## src/rtl/cube_scan.sv

```systemverilog
// Layer-multiplexed LED-cube driver: snapshots the cell bitmap once per frame,
// shifts each layer's column bits to external latching drivers, then lights that layer.
module cube_scan #(
  parameter int SIZE    = 8,
  parameter int CLK_DIV = 4,
  parameter int DWELL   = 1024,
  parameter int BLANK   = 16
) (
  input  logic                 Clk,
  input  logic                 Rst_n,
  input  logic [SIZE**3-1:0]   Cells,
  input  logic                 Enable,
  output logic                 SerData,
  output logic                 SerClk,
  output logic                 Latch,
  output logic [SIZE-1:0]      Layers,
  output logic                 FrameStart
);

  localparam int unsigned N       = SIZE * SIZE;
  localparam int unsigned CELLS_W = N * SIZE;
  localparam int unsigned BIT_W   = (N > 1) ? $clog2(N) : 1;
  localparam int unsigned LAYER_W = (SIZE > 1) ? $clog2(SIZE) : 1;
  localparam int          CNT_MAX_A = (DWELL > BLANK) ? DWELL : BLANK;
  localparam int          CNT_MAX   = ((CNT_MAX_A > CLK_DIV) ? CNT_MAX_A : CLK_DIV) - 1;
  localparam int unsigned CNT_W   = (CNT_MAX > 0) ? $clog2(CNT_MAX + 1) : 1;

  typedef enum logic [2:0] {
    ST_IDLE,
    ST_LOAD,
    ST_SHIFT,
    ST_LATCH,
    ST_SHOW,
    ST_BLANK
  } state_e;

  state_e               state_q, state_d;
  logic [LAYER_W-1:0]   layer_q, layer_d;
  logic [BIT_W-1:0]     bit_q, bit_d;
  logic                 phase_q, phase_d;   // 0 = SerClk low half, 1 = high half
  logic [CNT_W-1:0]     cnt_q, cnt_d;
  logic [CELLS_W-1:0]   frame_q, frame_d;

  logic                 ser_data_q, ser_data_d;
  logic                 ser_clk_q, ser_clk_d;
  logic                 latch_q, latch_d;
  logic [SIZE-1:0]      layers_q, layers_d;
  logic                 frame_start_q, frame_start_d;

  logic [N-1:0]         layer_bits;
  int unsigned          shamt;

  // NOTE: every variable gets a default before the case so no path leaves it unassigned (no latches).
  always_comb begin
    state_d = state_q;
    layer_d = layer_q;
    bit_d   = bit_q;
    phase_d = phase_q;
    cnt_d   = cnt_q;
    frame_d = frame_q;

    unique case (state_q)
      ST_IDLE: begin
        if (Enable) state_d = ST_LOAD;
      end

      ST_LOAD: begin
        // Cells is sampled only here, so a displayed frame never tears.
        if (layer_q == '0) frame_d = Cells;
        bit_d   = BIT_W'(N - 1);
        phase_d = 1'b0;
        cnt_d   = CNT_W'(CLK_DIV - 1);
        state_d = ST_SHIFT;
      end

      ST_SHIFT: begin
        if (cnt_q != '0) begin
          cnt_d = cnt_q - CNT_W'(1);
        end else begin
          cnt_d = CNT_W'(CLK_DIV - 1);
          if (!phase_q) begin
            phase_d = 1'b1;
          end else if (bit_q == '0) begin
            state_d = ST_LATCH;
          end else begin
            phase_d = 1'b0;
            bit_d   = bit_q - BIT_W'(1);
          end
        end
      end

      ST_LATCH: begin
        if (cnt_q != '0) begin
          cnt_d = cnt_q - CNT_W'(1);
        end else begin
          cnt_d   = CNT_W'(DWELL - 1);
          state_d = ST_SHOW;
        end
      end

      ST_SHOW: begin
        if (cnt_q != '0) begin
          cnt_d = cnt_q - CNT_W'(1);
        end else begin
          cnt_d   = CNT_W'(BLANK - 1);
          state_d = ST_BLANK;
        end
      end

      ST_BLANK: begin
        if (cnt_q != '0) begin
          cnt_d = cnt_q - CNT_W'(1);
        end else begin
          cnt_d   = '0;
          layer_d = (layer_q == LAYER_W'(SIZE - 1)) ? '0 : layer_q + LAYER_W'(1);
          state_d = Enable ? ST_LOAD : ST_IDLE;
        end
      end

      default: state_d = ST_IDLE;
    endcase
  end

  // Outputs are decoded from next-state values so the output flops line up with the state flops.
  always_comb begin
    shamt         = N * 32'(layer_d);
    layer_bits    = N'(frame_d >> shamt);
    ser_data_d    = (state_d == ST_SHIFT) && layer_bits[bit_d];
    ser_clk_d     = (state_d == ST_SHIFT) && phase_d;
    latch_d       = (state_d == ST_LATCH);
    layers_d      = (state_d == ST_SHOW) ? (SIZE'(1) << layer_d) : '0;
    frame_start_d = (state_d == ST_LOAD) && (layer_d == '0);
  end

  // NOTE: sequential state uses non-blocking assignments so all flops update from pre-edge values.
  // NOTE: the frame buffer is cleared on reset too, so nothing from before reset can reach the pins.
  always_ff @(posedge Clk or negedge Rst_n) begin
    if (!Rst_n) begin
      state_q       <= ST_IDLE;
      layer_q       <= '0;
      bit_q         <= '0;
      phase_q       <= 1'b0;
      cnt_q         <= '0;
      frame_q       <= '0;
      ser_data_q    <= 1'b0;
      ser_clk_q     <= 1'b0;
      latch_q       <= 1'b0;
      layers_q      <= '0;
      frame_start_q <= 1'b0;
    end else begin
      state_q       <= state_d;
      layer_q       <= layer_d;
      bit_q         <= bit_d;
      phase_q       <= phase_d;
      cnt_q         <= cnt_d;
      frame_q       <= frame_d;
      ser_data_q    <= ser_data_d;
      ser_clk_q     <= ser_clk_d;
      latch_q       <= latch_d;
      layers_q      <= layers_d;
      frame_start_q <= frame_start_d;
    end
  end

  assign SerData    = ser_data_q;
  assign SerClk     = ser_clk_q;
  assign Latch      = latch_q;
  assign Layers     = layers_q;
  assign FrameStart = frame_start_q;

endmodule

```

## config.mk

```make
export PLATFORM = asap7
export DESIGN_NAME = cube_scan
export DESIGN_NICKNAME = d
export VERILOG_FILES = /design/src/rtl/cube_scan.sv
export SDC_FILE = /design/constraint.sdc
export NUM_CORES = 1
export LEC_CHECK = 0
export BUFFER_PORTS_ARGS = -buffer_cell BUFx2_ASAP7_75t_R
export CAP_MARGIN = 15
export CORE_MARGIN = 0.75
export CORE_UTILIZATION = 46
export CORNER = TC
export DETAILED_ROUTE_END_ITERATION = 10
export PLACE_DENSITY = 0.71
export SLEW_MARGIN = 25
export SYNTH_ARGS = -nofsm -noshare
export SYNTH_HDL_FRONTEND = slang
export SYNTH_SLANG_ARGS = --single-unit
```

## constraint.sdc

```tcl
# times in ps, capacitances in fF
create_clock -name Clk -period 620 [get_ports Clk]
set_clock_uncertainty 20 [all_clocks]
set_input_delay 93 -clock Clk [delete_from_list [all_inputs] [get_ports Clk]]
set_output_delay 93 -clock Clk [all_outputs]
set_load 2 [all_outputs]
```

# Yosys cells after proc, flatten, opt, wreduce, memory -nomap -nowiden
# Index checks and enable logic that the tools add are counted.
[totals] reg_bits=547 inputBits=515 out_inout_bits=12
[classes] addsub=3 magnitude_cmp=1 eq_ne=10 shifts=2 mux=30 reduce_logical=9
[ops] op="$mux 512" count=2
[ops] op="$shr 512x9->64" count=1
[ops] op="$pmux 10 s5" count=1
[ops] op="$mux 10" count=4
[ops] op="$mux 3" count=10
[ops] op="$mux 6" count=3
[ops] op="$pmux 3 s6" count=1
[ops] op="$eq 3x2->1 const B" count=4
[ops] op="$eq 3x3->1 const B" count=4
[ops] op="$pmux 6 s2" count=1
[ops] op="$reduce_bool 10->1" count=1
[ops] op="$sub 10x1->10 const B" count=1
[ops] op="$logic_not 3->1" count=3
[ops] op="$mux 8" count=1
[ops] op="$shl 1x3->8 const A" count=1
[ops] op="$lt 6x7->1 const B" count=1
[ops] op="$bmux 1 s6" count=1
[ops] op="$eq 3x1->1 const B" count=2
[ops] op="$logic_not 6->1" count=1
[ops] op="$sub 6x1->6 const B" count=1
[ops] op="$mux 1" count=5
[ops] op="$reduce_bool 5->1" count=1
[ops] op="$add 3x1->3 const B" count=1
[ops] op="$logic_and 1x1->1" count=3
[ops] op="$pmux 1 s2" count=1

# Depth between registers and ports, before layout
# Gate-level depths: netlist (run 1).
[depth] ltp_word=8 ltp_mapped=17 mapped_depth_nobuf=12

# Worst setup path before layout (run 1)
# Ideal clock, no wire load.
[synth_path] path_kind="reg2reg" from="reg cnt_q[0]" to="reg ser_data_q, in the netlist SerData" setup_ps=19.0 arrival_time_ps=485.6 setup_slack_ps=95.4 path_stages_with_launch=15 n_path_buf=4 synth_period_minus_slack_ps=524.6 cell_sequence="DFFASRHQNx1 > BUFx6f > AND5x2 > NAND2x1 > OR4x2 > NAND2x2 > BUFx2 > BUFx2 > BUFx2 > AOI211x1 > OA33x2 > AOI21x1 > OA21x2 > OA21x2 > OA31x2"
[synth_between] elab_chain_cells=7 elab_cells_between_ends=15 classes_between="eq/ne: 1; shift: 1; mux: 11; reduce/logical: 2"
[synth_lines] element="from (decl)" line="41" text="logic [CNT_W-1:0] cnt_q, cnt_d;"
[synth_lines] element="from (signal assigned)" line="155" text="cnt_q <= cnt_d;"
[synth_lines] element="$reduce_bool 10->1 *"
[synth_lines] element="$mux 3" line="111" text="if (cnt_q != '0) begin"
[synth_lines] element="$mux 3" line="62" text="unique case (state_q)"
[synth_lines] element="$shr 512x9->64" line="127" text="layer_bits = N'(frame_d >> shamt);"
[synth_lines] element="$bmux 1 s6" line="128" text="ser_data_d = (state_d == ST_SHIFT) && layer_bits[bit_d];"
[synth_lines] element="$mux 1 (implied by the code)" line="128"
[synth_lines] element="$logic_and 1x1->1 *" line="128"
[synth_lines] element="via ser_data_d" line="44" text="logic ser_data_q, ser_data_d;"
[synth_lines] element="to (signal assigned)" line="157" text="ser_data_q <= ser_data_d;"
[synth_lines] element="to (decl)" line="44"
# Mark *: on every way through the listed nets, which the timed path passes. The rest lies on a longest branch. The select of a mux whose other input is x is not followed.
# A chain may end at the register's enable or synchronous reset.

# Final worst setup path (run 1)
[layout_path] from="reg state_q[1]" to="reg ser_data_q, in the netlist SerData"
[layout_between] elab_chain_cells=6 elab_cells_between_ends=22 classes_between="eq/ne: 6; shift: 1; mux: 13; reduce/logical: 2"
[layout_lines] element="from (decl)" line="37" text="state_e state_q, state_d;"
[layout_lines] element="from (signal assigned)" line="151" text="state_q <= state_d;"
[layout_lines] element="$eq 3x1->1, or another cell as far along" line="62"
[layout_lines] element="$mux 512, or another cell as far along" line="62"
[layout_lines] element="$shr 512x9->64 / $mux 3 (equally long branches)" line="127, 77"
[layout_lines] element="$bmux 1 s6 / $pmux 3 s6 (equally long branches)" line="128, 62"
[layout_lines] element="$mux 1 (implied by the code) / $eq 3x2->1 (equally long branches)" line="128"
[layout_lines] element="$logic_and 1x1->1 *" line="128"
[layout_lines] element="via ser_data_d" line="44"
# Marks and branches as above.

==> results by group, run 1 <==
Outcome
  • Status: finished clean

Worst setup path
  • Critical path type: reg2reg
  • CP startpoint kind: flop
  • CP endpoint: SerData
  • R2R cell count: 13
  • R2R Setup Slk: 0.9 ps
  • Critical R2R Capture: SerData
  • Worst Path Max Fanout: between 100 and 150
  • Setup crit end kind: flop
  • Crit-path cells: BUFx3 -> AND2x2 -> NAND3x2 -> BUFx24 -> NOR2x1 -> AO221x1 -> AO33x2 -> OR3x1 -> AOI22x1 -> AND5x1 -> OR4x1 -> AO222x2 -> OA31x2
  • WP data required: 680 ps
  • Worst setup path start: state_q[1]
  • Worst R2R Start: state_q[1]
  • Slowest stage cell on the critical path: DFFASRHQNx1
  • CP Data Arrival Time: 679 ps
  • Crit-path max cell delay: 62 ps

Synthesis
  • YS warnings: 1
  • Largest family of logic cells by synthesized area: compound AO/OA/AOI/OAI gates
  • Top cell type's share of synthesized area: 46.82%
  • Post-synthesis compound-gate area fraction: 26.29%
  • Post-synthesis register bit count: between 500 and 600
  • Post-Syn Instances: 3012
  • XOR/XNOR Fraction of Synth Area: 0.03621%
  • Area leader, netlist: DFFASRHQNx1
  • Post-synth ARST share: 100.0%
  • Post-synthesis sequential area ratio: approximately 47%
  • Adder-Cell Fraction of Synth Area: 0%
  • Synth Area per Inst: 0.1470 sq um
  • Post-Syn Area: 442.9 sq um
  • Post-synthesis simple-gate area fraction: around a fifth
  • Most used DFF post-synth: DFFASRHQNx1
  • Synth top area cells: DFFASRHQNx1 (47%), OA21x2 (6.5%), AOI21x1 (6.1%)
  • Synth cell types: 48

Drt
  • Detail-routed via count per cell: 8.011
  • Initial DRC count: roughly 1200
  • Post-Route WL: 13.63 mm
  • Routed wire per std cell: 2.957 um
  • Antenna Violating Nets Remaining: 0
  • M4 wire len: 1.831 mm
  • First-pass DRT Iterations: 6
  • Via Count: 36940
  • # DRC: 0
  • M3 Wirelength: 6.616 mm
  • M2 wire length: 4.634 mm

Final layout
  • Fraction of layout cells with a size suffix above 1: 38.22%
  • Diode count: 0
  • Layout Nets: between 4000 and 5000
  • Layout area overhead: 23.04%

Timing
  • Worst Slack Setup Final: 0.9350 ps
  • Max-slew violations: 0
  • Relative slew slack: 27.64%
  • Actual slew at the worst max-slew pin: between 200 and 250 ps
  • Final min period: 619.1 ps
  • Final hold viol count: 0
  • RSZ-0062 raised after global routing: false
  • Setup TNS: 0 ps
  • Final setup viols: 0
  • Fmax: 1.615 GHz
  • Period utilization: 99.85%

Global route
  • Global-route wire length before repair: 19.64 mm
  • Grt ovf: 0
  • Total global-route track usage: 14.91%
  • Vias in the first global route: around 32000
  • Pin count of the biggest net entering global routing: 113

Floorplan
  • Die area: 0.001058 sq mm
  • Chip Height: 32.53 um
  • Top Ports: 527
  • Die Span X: 32.53 um
  • Initial core utilization: 46.42%
  • CORE AREA: about 950 sq um
  • Num rows: 114

Clock network
  • CTS tree: done
  • H-tree levels: 1
  • Clock Sinks: 547
  • Reg clk slew, reported paths: 18 ps
  • Inserted Clock Buffers: 31
  • Clock root buffer: BUFx8
  • Worst skew pair latency: approximately 110 ps
  • CTS Buffer Depth: 3

Run
  • Max-Cap Viols: 0

Power
  • Leak: ~400 nW
  • PwrDens: 9198 mW/mm^2
  • Worst vdd ir: 3424 uV

Placed design
  • I/O Buffers: 526
  • Place WS: 40.08 ps
  • GPL Wtd Cong: about 0.6
  • Dpl hpwl: between 9 and 10 mm

Worst hold path
  • Hold/Removal Path Class: in2reg
-- logic make-up after synthesis --
logic type                count (synthesis)
other                                     1
xor gates and xnor gates                  1
buffers and inverters                   499
DFF                                     547
and+or+nand+nor                         963
AOI/OAI and AO/OA                      1001
-- layout make-up --
| class | instances | area, sq um |
|---|---|---|
| Timing Repair Buffer | 988 | 78.24 |
| Tap cell | 286 | 8.340 |
| Clock buffer | 41 | 11.30 |
| Fill cell | 4834 | 409.1 |
| Tie cell | 547 | 23.93 |
| Multi-Input combinational cell | 1965 | 204.7 |
| Inverter | 221 | 9.769 |
| Clock inverter | 16 | 1.298 |
| Sequential cell | 547 | 207.4 |
-- sequential cells by signal, summed over array words and instances, names as in the netlist --
| name | count |
|---|---|
| Latch | 1 |
| cnt_q | 10 |
| layer_q | 3 |
| state_q | 3 |
| Layers | 8 |
| SerData | 1 |
| phase_q | 1 |
| frame_q | 512 |
| bit_q | 6 |
| FrameStart | 1 |
| SerClk | 1 |
-- synth_stat cells (29+ instances only) --
| master | count |
|---|---|
| AND2x2 | 132 |
| DFFASRHQNx1 | 547 |
| NOR2x1 | 214 |
| AO221x1 | 84 |
| NAND2x1 | 260 |
| OR4x1 | 35 |
| AND4x1 | 138 |
| OR3x1 | 41 |
| OA211x2 | 87 |
| BUFx2 | 241 |
| INVx1 | 218 |
| AND3x1 | 105 |
| BUFx3 | 29 |
| AOI21x1 | 233 |
| OA21x2 | 284 |
| AO21x1 | 167 |
-- layer usage --
layer	GRT usage, %	vias to the layer above	part of all wire (%)
M3	29.94	3337	49
M4	3.695	472	13
M2	35.84	20510	34
M7	0	-	0
M1	-	12620	-
M6	0	0	0
M5	3.712	4	4.0
-- stage by stage --
stage,std cells,power [mW],hold WS [ps],cell area [sq um],utilization [%]
2_1_floorplan,3558,3.806,33.71,466.8,-
6_report,4611,5.013,3.367,545.0,57.12
3_3_place_gp,4187,4.167,34.71,504.8,52.91
5_1_grt,4611,5.141,0.04459,545.0,57.12
3_5_place_dp,4187,4.184,35.23,504.8,52.91
4_1_cts,4604,4.983,0.01904,543.7,56.99
-- where the power goes --
group	internal [mW]	leakage, nW	switching [mW]
clock	0.395	19.1	0.385
combinational	1.09	272	1.08
sequential	1.82	101	0.249
total	3.30	392	1.71
-- cell usage in the layout (no fill, tap or decap), drive strengths merged, types with 36 or more instances in the layout --
cell	instances
AO221	84
AND4	139
OA21	284
AND2	132
DFFASRHQN	547
OR4	36
AND3	105
TIEHI	547
BUF	1029
INV	237
OA211	87
NAND2	262
OR3	41
AOI21	233
NOR2	214
AO21	168
-- how the worst min path moves through the flow --
stage	to	slack, ps	from	cells after the start
after floorplan	frame_q[374]	34	frame_q[374]	1
after global placement	frame_q[502]	35	frame_q[502]	1
after detailed placement	frame_q[474]	35	frame_q[474]	1
after CTS	frame_q[464]	0.02	Cells[464]	3
after global routing	frame_q[200]	0.04	Cells[200]	4
final	frame_q[103]	3	Cells[103]	4
-- worst max-delay path, delay by kind of cell (launching register included) --
kind,cells,cell delay [ps]
buf+inv,2,82
compound gates,5,151
flops,1,62
simple gates,6,221
-- repair_timing --
| item | 4_1_cts | 5_1_grt |
|---|---|---|
| hold buffers | 360 | 4 |
| setup buffers | 0 | 1 |
| endpoints found under the hold margin | 403 | 4 |
| setup endpoints to repair | 0 | 1 |
| resized for setup | 0 | 7 |
Power figures use the tool's default switching activity.
==> run 2, diff against run 1 <==
PLACE_DENSITY = 0.68   (was 0.71)
==> run 2 against run 1 <==
Hold slack better by 1.0 ps. Maximum frequency about the same. Critical path depth up 1. Clock power about the same. Die area unchanged. Final area up 2.0%. Critical endpoint unchanged. Largest cell class unchanged.
==> results by group, run 2 (synthesis results as in run 1) <==
Worst hold path
  • Hold EP: frame_q[507] (was frame_q[103])
  • HP Start: Cells[507] (was Cells[103])
  • Worst Hold Depth: 4 (unchanged)
  • Hold/Removal Path Class: in2reg (unchanged)

Worst setup path
  • R2R Setup Slk: 0.5 ps (was 0.9 ps)
  • R2R cell count: 14 (was 13)
  • Worst R2R Start: state_q[2] (was state_q[1])
  • WP data required: 699 ps (was 680 ps)
  • Critical R2R Capture: SerData (unchanged)
  • CP Data Arrival Time: 698 ps (was 679 ps)
  • Worst Path Max Fanout: 78 (was 102)
  • Critical path type: reg2reg (unchanged)
  • Setup crit end kind: flop (unchanged)
  • CP startpoint kind: flop (unchanged)

Global route
  • Global-route wire length before repair: 19.88 mm (was 19.64 mm)
  • Grt ovf: 0 (unchanged)
  • Pin count of the biggest net entering global routing: 159 (was 113)
  • Vias in the first global route: 32590 (was 32200)
  • Total global-route track usage: 15.11% (was 14.91%)

Timing
  • Fmax: 1.614 GHz (was 1.615 GHz)
  • Final min period: 619.5 ps (was 619.1 ps)
  • Final hold viol count: 0 (unchanged)
  • Period utilization: 99.92% (was 99.85%)
  • Max-slew violations: 0 (unchanged)
  • Final setup viols: 0 (unchanged)
  • Actual slew at the worst max-slew pin: 187.3 ps (was 231.5 ps)
  • Relative slew slack: 41.47% (was 27.64%)

Final layout
  • Register with the most flip-flops: frame_q (unchanged)
  • Max reg flops: 512 (unchanged)
  • Layout area overhead: 25.46% (was 23.04%)
  • Most common cell after layout, fill and taps aside: BUFx2 (unchanged)
  • Fillers: 4826 (was 4834)
  • Fraction of layout cells with a size suffix above 1: 39.60% (was 38.22%)
  • Commonest non-fill, non-tap cells in the layout: BUFx2 (920), DFFASRHQNx1 (547), TIEHIx1 (547), OA21x2 (284), NAND2x1 (260) (was BUFx2 (890), DFFASRHQNx1 (547), TIEHIx1 (547), OA21x2 (284), NAND2x1 (260))
  • Layout Nets: 4916 (was 4816)
  • Fin util: 58.24% (was 57.12%)
  • Diode count: 0 (unchanged)

Drt
  • M4 wire len: 1.869 mm (was 1.831 mm)
  • Via Count: 37370 (was 36940)
  • Routed wire per std cell: 2.980 um (was 2.957 um)
  • M2 wire length: 4.842 mm (was 4.634 mm)
  • Detail-routed via count per cell: 7.933 (was 8.011)
  • Initial DRC count: 1229 (was 1234)
  • Highest routed layer: M7
  • M3 Wirelength: 6.861 mm (was 6.616 mm)
  • Post-Route WL: 14.04 mm (was 13.63 mm)
  • Antenna Violating Nets Remaining: 0 (unchanged)
  • # DRC: 0 (unchanged)
  • First-pass DRT Iterations: 5 (was 6)

Floorplan
  • CORE AREA: 954.1 sq um (unchanged)
  • Initial core utilization: 46.42% (unchanged)
  • Top Ports: 527 (unchanged)
  • Die area: 0.001058 sq mm (unchanged)
  • Chip Height: 32.53 um (unchanged)
  • Die Span X: 32.53 um (unchanged)
  • Num rows: 114 (unchanged)

Clock network
  • Clock root buffer: BUFx8 (unchanged)
  • Reg clk slew, reported paths: 19 ps (was 18 ps)
  • CTS Buffer Depth: 3 (unchanged)
  • Inserted Clock Buffers: 30 (was 31)
  • Clock Sinks: 547 (unchanged)
  • H-tree levels: 1 (unchanged)
  • CTS tree: done (unchanged)
  • Worst skew pair latency: 109 ps (was 108 ps)

Placed design
  • Dpl hpwl: 9.890 mm (was 9.723 mm)
  • GPL Wtd Cong: 0.6130 (was 0.5961)
  • I/O Buffers: 526 (unchanged)

Power
  • NetSw: 1.732 mW (was 1.709 mW)
  • Power share of the sequential group: 40.8% (was 41.2%)
  • Switch share: 34.19% (was 34.09%)
  • Worst vdd ir: 3588 uV (was 3424 uV)
  • Combinational fraction of design power: 43.9% (was 43.2%)
  • Leak: 415.5 nW (was 392.2 nW)
  • Post-layout total power: 5.066 mW (was 5.013 mW)
  • PwrDens: 9116 mW/mm^2 (was 9198 mW/mm^2)
  • Internal power: 3.333 mW (was 3.304 mW)
  • Clock power share: 15.3% (was 15.5%)

Outcome
  • Status: finished clean (unchanged)

Run
  • Max-Cap Viols: 0 (unchanged)
run 2: cell types whose count changed in the layout (fill, tap and decap cells not counted), moves of 2 or more:
cell / delta
BUFx10: -6
INVx6: +2
BUFx24: +4
BUFx3: +54
BUFx16f: +3
BUFx6f: +17
INVx3: -3
BUFx12f: -2
BUFx2: +30
BUFx8: +3
INVx4: -2
run 2: critical path, cell delays in order (launching register included):
cell         delay [ps]
DFFASRHQNx1          77
INVx1                21
BUFx3                28
AND4x1               38
AO21x2               34
BUFx24               35
BUFx24               37
AOI221x1             49
AOI21x1              30
AOI211x1             23
AO22x1               35
OA31x2               25
OR4x1                39
AO222x2              42
OA31x2               27
run 2: worst max-delay path by stage:
stage               slack (ps)  startpoint  depth (start not counted)  endpoint
floorplan                   95    cnt_q[0]                         14   SerData
global placement            49    cnt_q[3]                         12   SerData
detailed placement          45    cnt_q[3]                         13   SerData
CTS                         39    cnt_q[3]                         13   SerData
global route                -2    cnt_q[1]                         14   SerData
finish                     0.5  state_q[2]                         14   SerData
run 2: final cells by class:
class | count | area, sq um | area share [%]
Tie cell | 547 | 23.93 | 4.306
Clock buffer | 42 | 11.28 | 2.031
Clock inverter | 13 | 1.137 | 0.2047
Sequential cell | 547 | 207.4 | 37.32
Inverter | 221 | 9.769 | 1.758
Multi-Input combinational cell | 1965 | 204.8 | 36.86
Timing Repair Buffer | 1089 | 89.03 | 16.02
Tap cell | 286 | 8.340 | 1.501
run 2: power by group through the flow:
stage / registers [mW] / logic, mW / clock network, mW
final: 2.07 / 2.22 / 0.776
after global routing: 2.09 / 2.30 / 0.804
after CTS: 2.07 / 2.18 / 0.775
after detailed placement: 2.09 / 2.13 / 0
after global placement: 2.09 / 2.12 / 0
after floorplan: 2.07 / 1.74 / 0
run 2: timing repair:
action / CTS / global route
hold endpoints to repair: 443 / 10
hold buffers: 391 / 2
setup buffers: 0 / 11
resized for setup: 0 / 2
endpoints found under the setup margin: 0 / 1
run 2: layer usage:
metal / vias to the layer above / global-route usage [%]
M1: 12820 / -
M2: 20860 / 36.12
M3: 3240 / 30.67
M4: 447 / 4.134
M5: 4 / 3.144
M6: 2 / 0
M7: - / 0
run 2: per-stage QoR:
stage          area [sq um]  hold slack, ps  cells  worst slack, ps  setup TNS (ps)
2_1_floorplan         466.8           33.71   3558            95.39               0
3_3_place_gp          510.8           34.76   4244            49.11               0
3_5_place_dp          510.8           35.19   4244            44.79               0
4_1_cts               551.7        0.003011   4690            38.92               0
5_1_grt               555.7         0.03669   4710           -1.805          -1.805
6_report              555.7           4.416   4710           0.4808               0
==> run 3, diff against run 2 <==
ABC_CLOCK_PERIOD_IN_PS = 620   (was default)
CORE_MARGIN = default   (was 0.75)
HOLD_SLACK_MARGIN = 10.0   (was default)
==> run 3 against run 2 <==
Final area rose by 4.7%. Sequential cell count did not move. Sequential share of layout area fell by 1.7 points. The flow now finishes with violations (setup timing). Cell count rose by 8.2%. Combinational power rose by 2%. Clock power rose by 2%. Count of clock-buffer cells in the layout rose by 3.
==> results by group, run 3 (synthesis results as in run 1) <==
Final layout
  • Layout area overhead: 31.32% (was 25.46%)
  • Layout Nets: 5303 (was 4916)
  • Commonest non-fill, non-tap cells in the layout: BUFx2 (1337), DFFASRHQNx1 (547), TIEHIx1 (547), OA21x2 (284), NAND2x1 (260) (was BUFx2 (920), DFFASRHQNx1 (547), TIEHIx1 (547), OA21x2 (284), NAND2x1 (260))
  • Diode count: 0 (unchanged)
  • Register with the most flip-flops: frame_q (unchanged)
  • Fraction of layout cells with a size suffix above 1: 44.53% (was 39.60%)
  • Max reg flops: 512 (unchanged)
  • Post-route cell area: 581.6 sq um (was 555.7 sq um)
  • Fin util: 60.96% (was 58.24%)
  • Most common cell after layout, fill and taps aside: BUFx2 (unchanged)

Drt
  • Routed wire per std cell: 2.887 um (was 2.980 um)
  • Initial DRC count: 1028 (was 1229)
  • Post-Route WL: 14.72 mm (was 14.04 mm)
  • Detail-routed via count per cell: 7.763 (was 7.933)
  • Via Count: 39580 (was 37370)
  • First-pass DRT Iterations: 5 (unchanged)
  • # DRC: 0 (unchanged)
  • Antenna Violating Nets Remaining: 0 (unchanged)

Global route
  • Vias in the first global route: 34530 (was 32590)
  • Pin count of the biggest net entering global routing: 159 (unchanged)
  • Global-route wire length before repair: 20.91 mm (was 19.88 mm)
  • Grt ovf: 0 (unchanged)
  • Total global-route track usage: 15.55% (was 15.11%)

Worst setup path
  • Critical path type: reg2reg (unchanged)
  • R2R Setup Slk: -7 ps (was 0.5 ps)
  • CP Data Arrival Time: 702 ps (was 698 ps)
  • Worst R2R Start: cnt_q[1] (was state_q[2])
  • Worst Path Max Fanout: 90 (was 78)
  • WP data required: 694 ps (was 699 ps)
  • Setup crit end kind: flop (unchanged)
  • R2R cell count: 13 (was 14)
  • CP startpoint kind: flop (unchanged)
  • Worst setup path start: cnt_q[1] (was state_q[2])

Clock network
  • Clock root buffer: BUFx8 (unchanged)
  • CTS Buffer Depth: 3 (unchanged)
  • Clock Sinks: 547 (unchanged)
  • H-tree levels: 1 (unchanged)
  • Inserted Clock Buffers: 31 (was 30)
  • Worst skew pair latency: 107 ps (was 109 ps)
  • CTS tree: done (unchanged)
  • Reg clk slew, reported paths: 18 ps (was 19 ps)

Timing
  • Final min period: 627.3 ps (was 619.5 ps)
  • Period utilization: 101.2% (was 99.92%)
  • Final hold viol count: 0 (unchanged)
  • Max-slew violations: 0 (unchanged)
  • Final setup viols: 1 (was 0)
  • Actual slew at the worst max-slew pin: 226.6 ps (was 187.3 ps)
  • Fmax: 1.594 GHz (was 1.614 GHz)
  • Worst Slack Setup Final: -7.280 ps (was 0.4808 ps)
  • Relative slew slack: 29.19% (was 41.47%)

Placed design
  • DP Area: 506.5 sq um (was 510.8 sq um)
  • GPL Wtd Cong: 0.6115 (was 0.6130)
  • I/O Buffers: 526 (unchanged)
  • Dpl hpwl: 10.11 mm (was 9.890 mm)

Power
  • PwrDens: 8799 mW/mm^2 (was 9116 mW/mm^2)
  • Leak: 431.2 nW (was 415.5 nW)
  • Worst vdd ir: 3651 uV (was 3588 uV)

Worst hold path
  • Hold/Removal Path Class: in2reg (unchanged)
  • HP Start: Cells[177] (was Cells[507])
  • Worst Hold Depth: 4 (unchanged)

Floorplan
  • CORE AREA: 954.1 sq um (unchanged)
  • Initial core utilization: 46.42% (unchanged)
  • Die area: 0.001091 sq mm (was 0.001058 sq mm)
  • Num rows: 114 (unchanged)
  • Chip Height: 33.03 um (was 32.53 um)
  • Die Span X: 33.03 um (was 32.53 um)
  • Top Ports: 527 (unchanged)

Outcome
  • Failing checks: setup timing
  • Status: finished, violations left (was finished clean)

Run
  • Max-Cap Viols: 0 (unchanged)
run 3: where the power goes:
part | switching [mW] | leakage (nW) | internal [mW] | total (mW)
Sequential | 0.254 | 101 | 1.82 | 2.07
Clock | 0.390 | 19.2 | 0.398 | 0.788
Combinational | 1.11 | 311 | 1.14 | 2.26
run 3: what timing repair did:
item,CTS,global route
hold buffers,796,10
setup buffers,0,18
gates resized for setup,0,7
endpoints found under the setup margin,0,1
endpoints found under the hold margin,545,11
run 3: area by class of cell:
| type | instances | area (sq um) |
|---|---|---|
| inverters | 221 | 9.812 |
| clock buffers | 45 | 11.52 |
| well taps | 286 | 8.340 |
| repair buffers | 1475 | 114.4 |
| clock inverters | 12 | 1.385 |
| tie cells | 547 | 23.93 |
| multi-input cells | 1965 | 204.9 |
| fillers | 4656 | 372.4 |
| flip-flops and latches | 547 | 207.4 |
run 3: path summary, 6_finish.rpt:
| kind | to |
|---|---|
| setup / recovery | SerData |
| hold / removal | frame_q[177] |
| setup reg to reg | SerData |
| hold reg to reg | frame_q[226] |
| max in group asynchronous | frame_q[292] |
| min in group asynchronous | frame_q[248] |
run 3: worst max-delay path, cell delays in order, from the launching register on:
cell         delay [ps]
DFFASRHQNx1          72
AND5x2               42
BUFx3                22
AND3x1               34
AO21x2               46
BUFx10               37
AND3x1               45
OA33x2               45
OA211x2              44
AO22x1               27
OR4x1                35
AND4x1               19
AO222x2              41
OA31x2               27
run 3: through the flow:
stage	instances	setup WS, ps	power (mW)	setup TNS (ps)	hold WS [ps]
global placement	4213	27.91	4.203	0	34.76
global route	5098	-6.472	5.242	-6.472	10.38
detailed placement	4213	19.54	4.213	0	35.16
CTS	5066	9.960	5.067	0	10.01
floorplan	3558	95.39	3.806	0	33.71
finish	5098	-7.280	5.118	-7.280	14.87
run 3: routing by layer:
metal	routed length, um	global-route usage [%]	up-vias	share of wire, %
M7	0	0	-	0
M3	7135	31.67	3677	48
M6	0	0	0	0
M5	620	3.511	0	4.2
M2	4959	37.38	21830	34
M4	2001	3.737	486	14
M1	-	-	13590	-
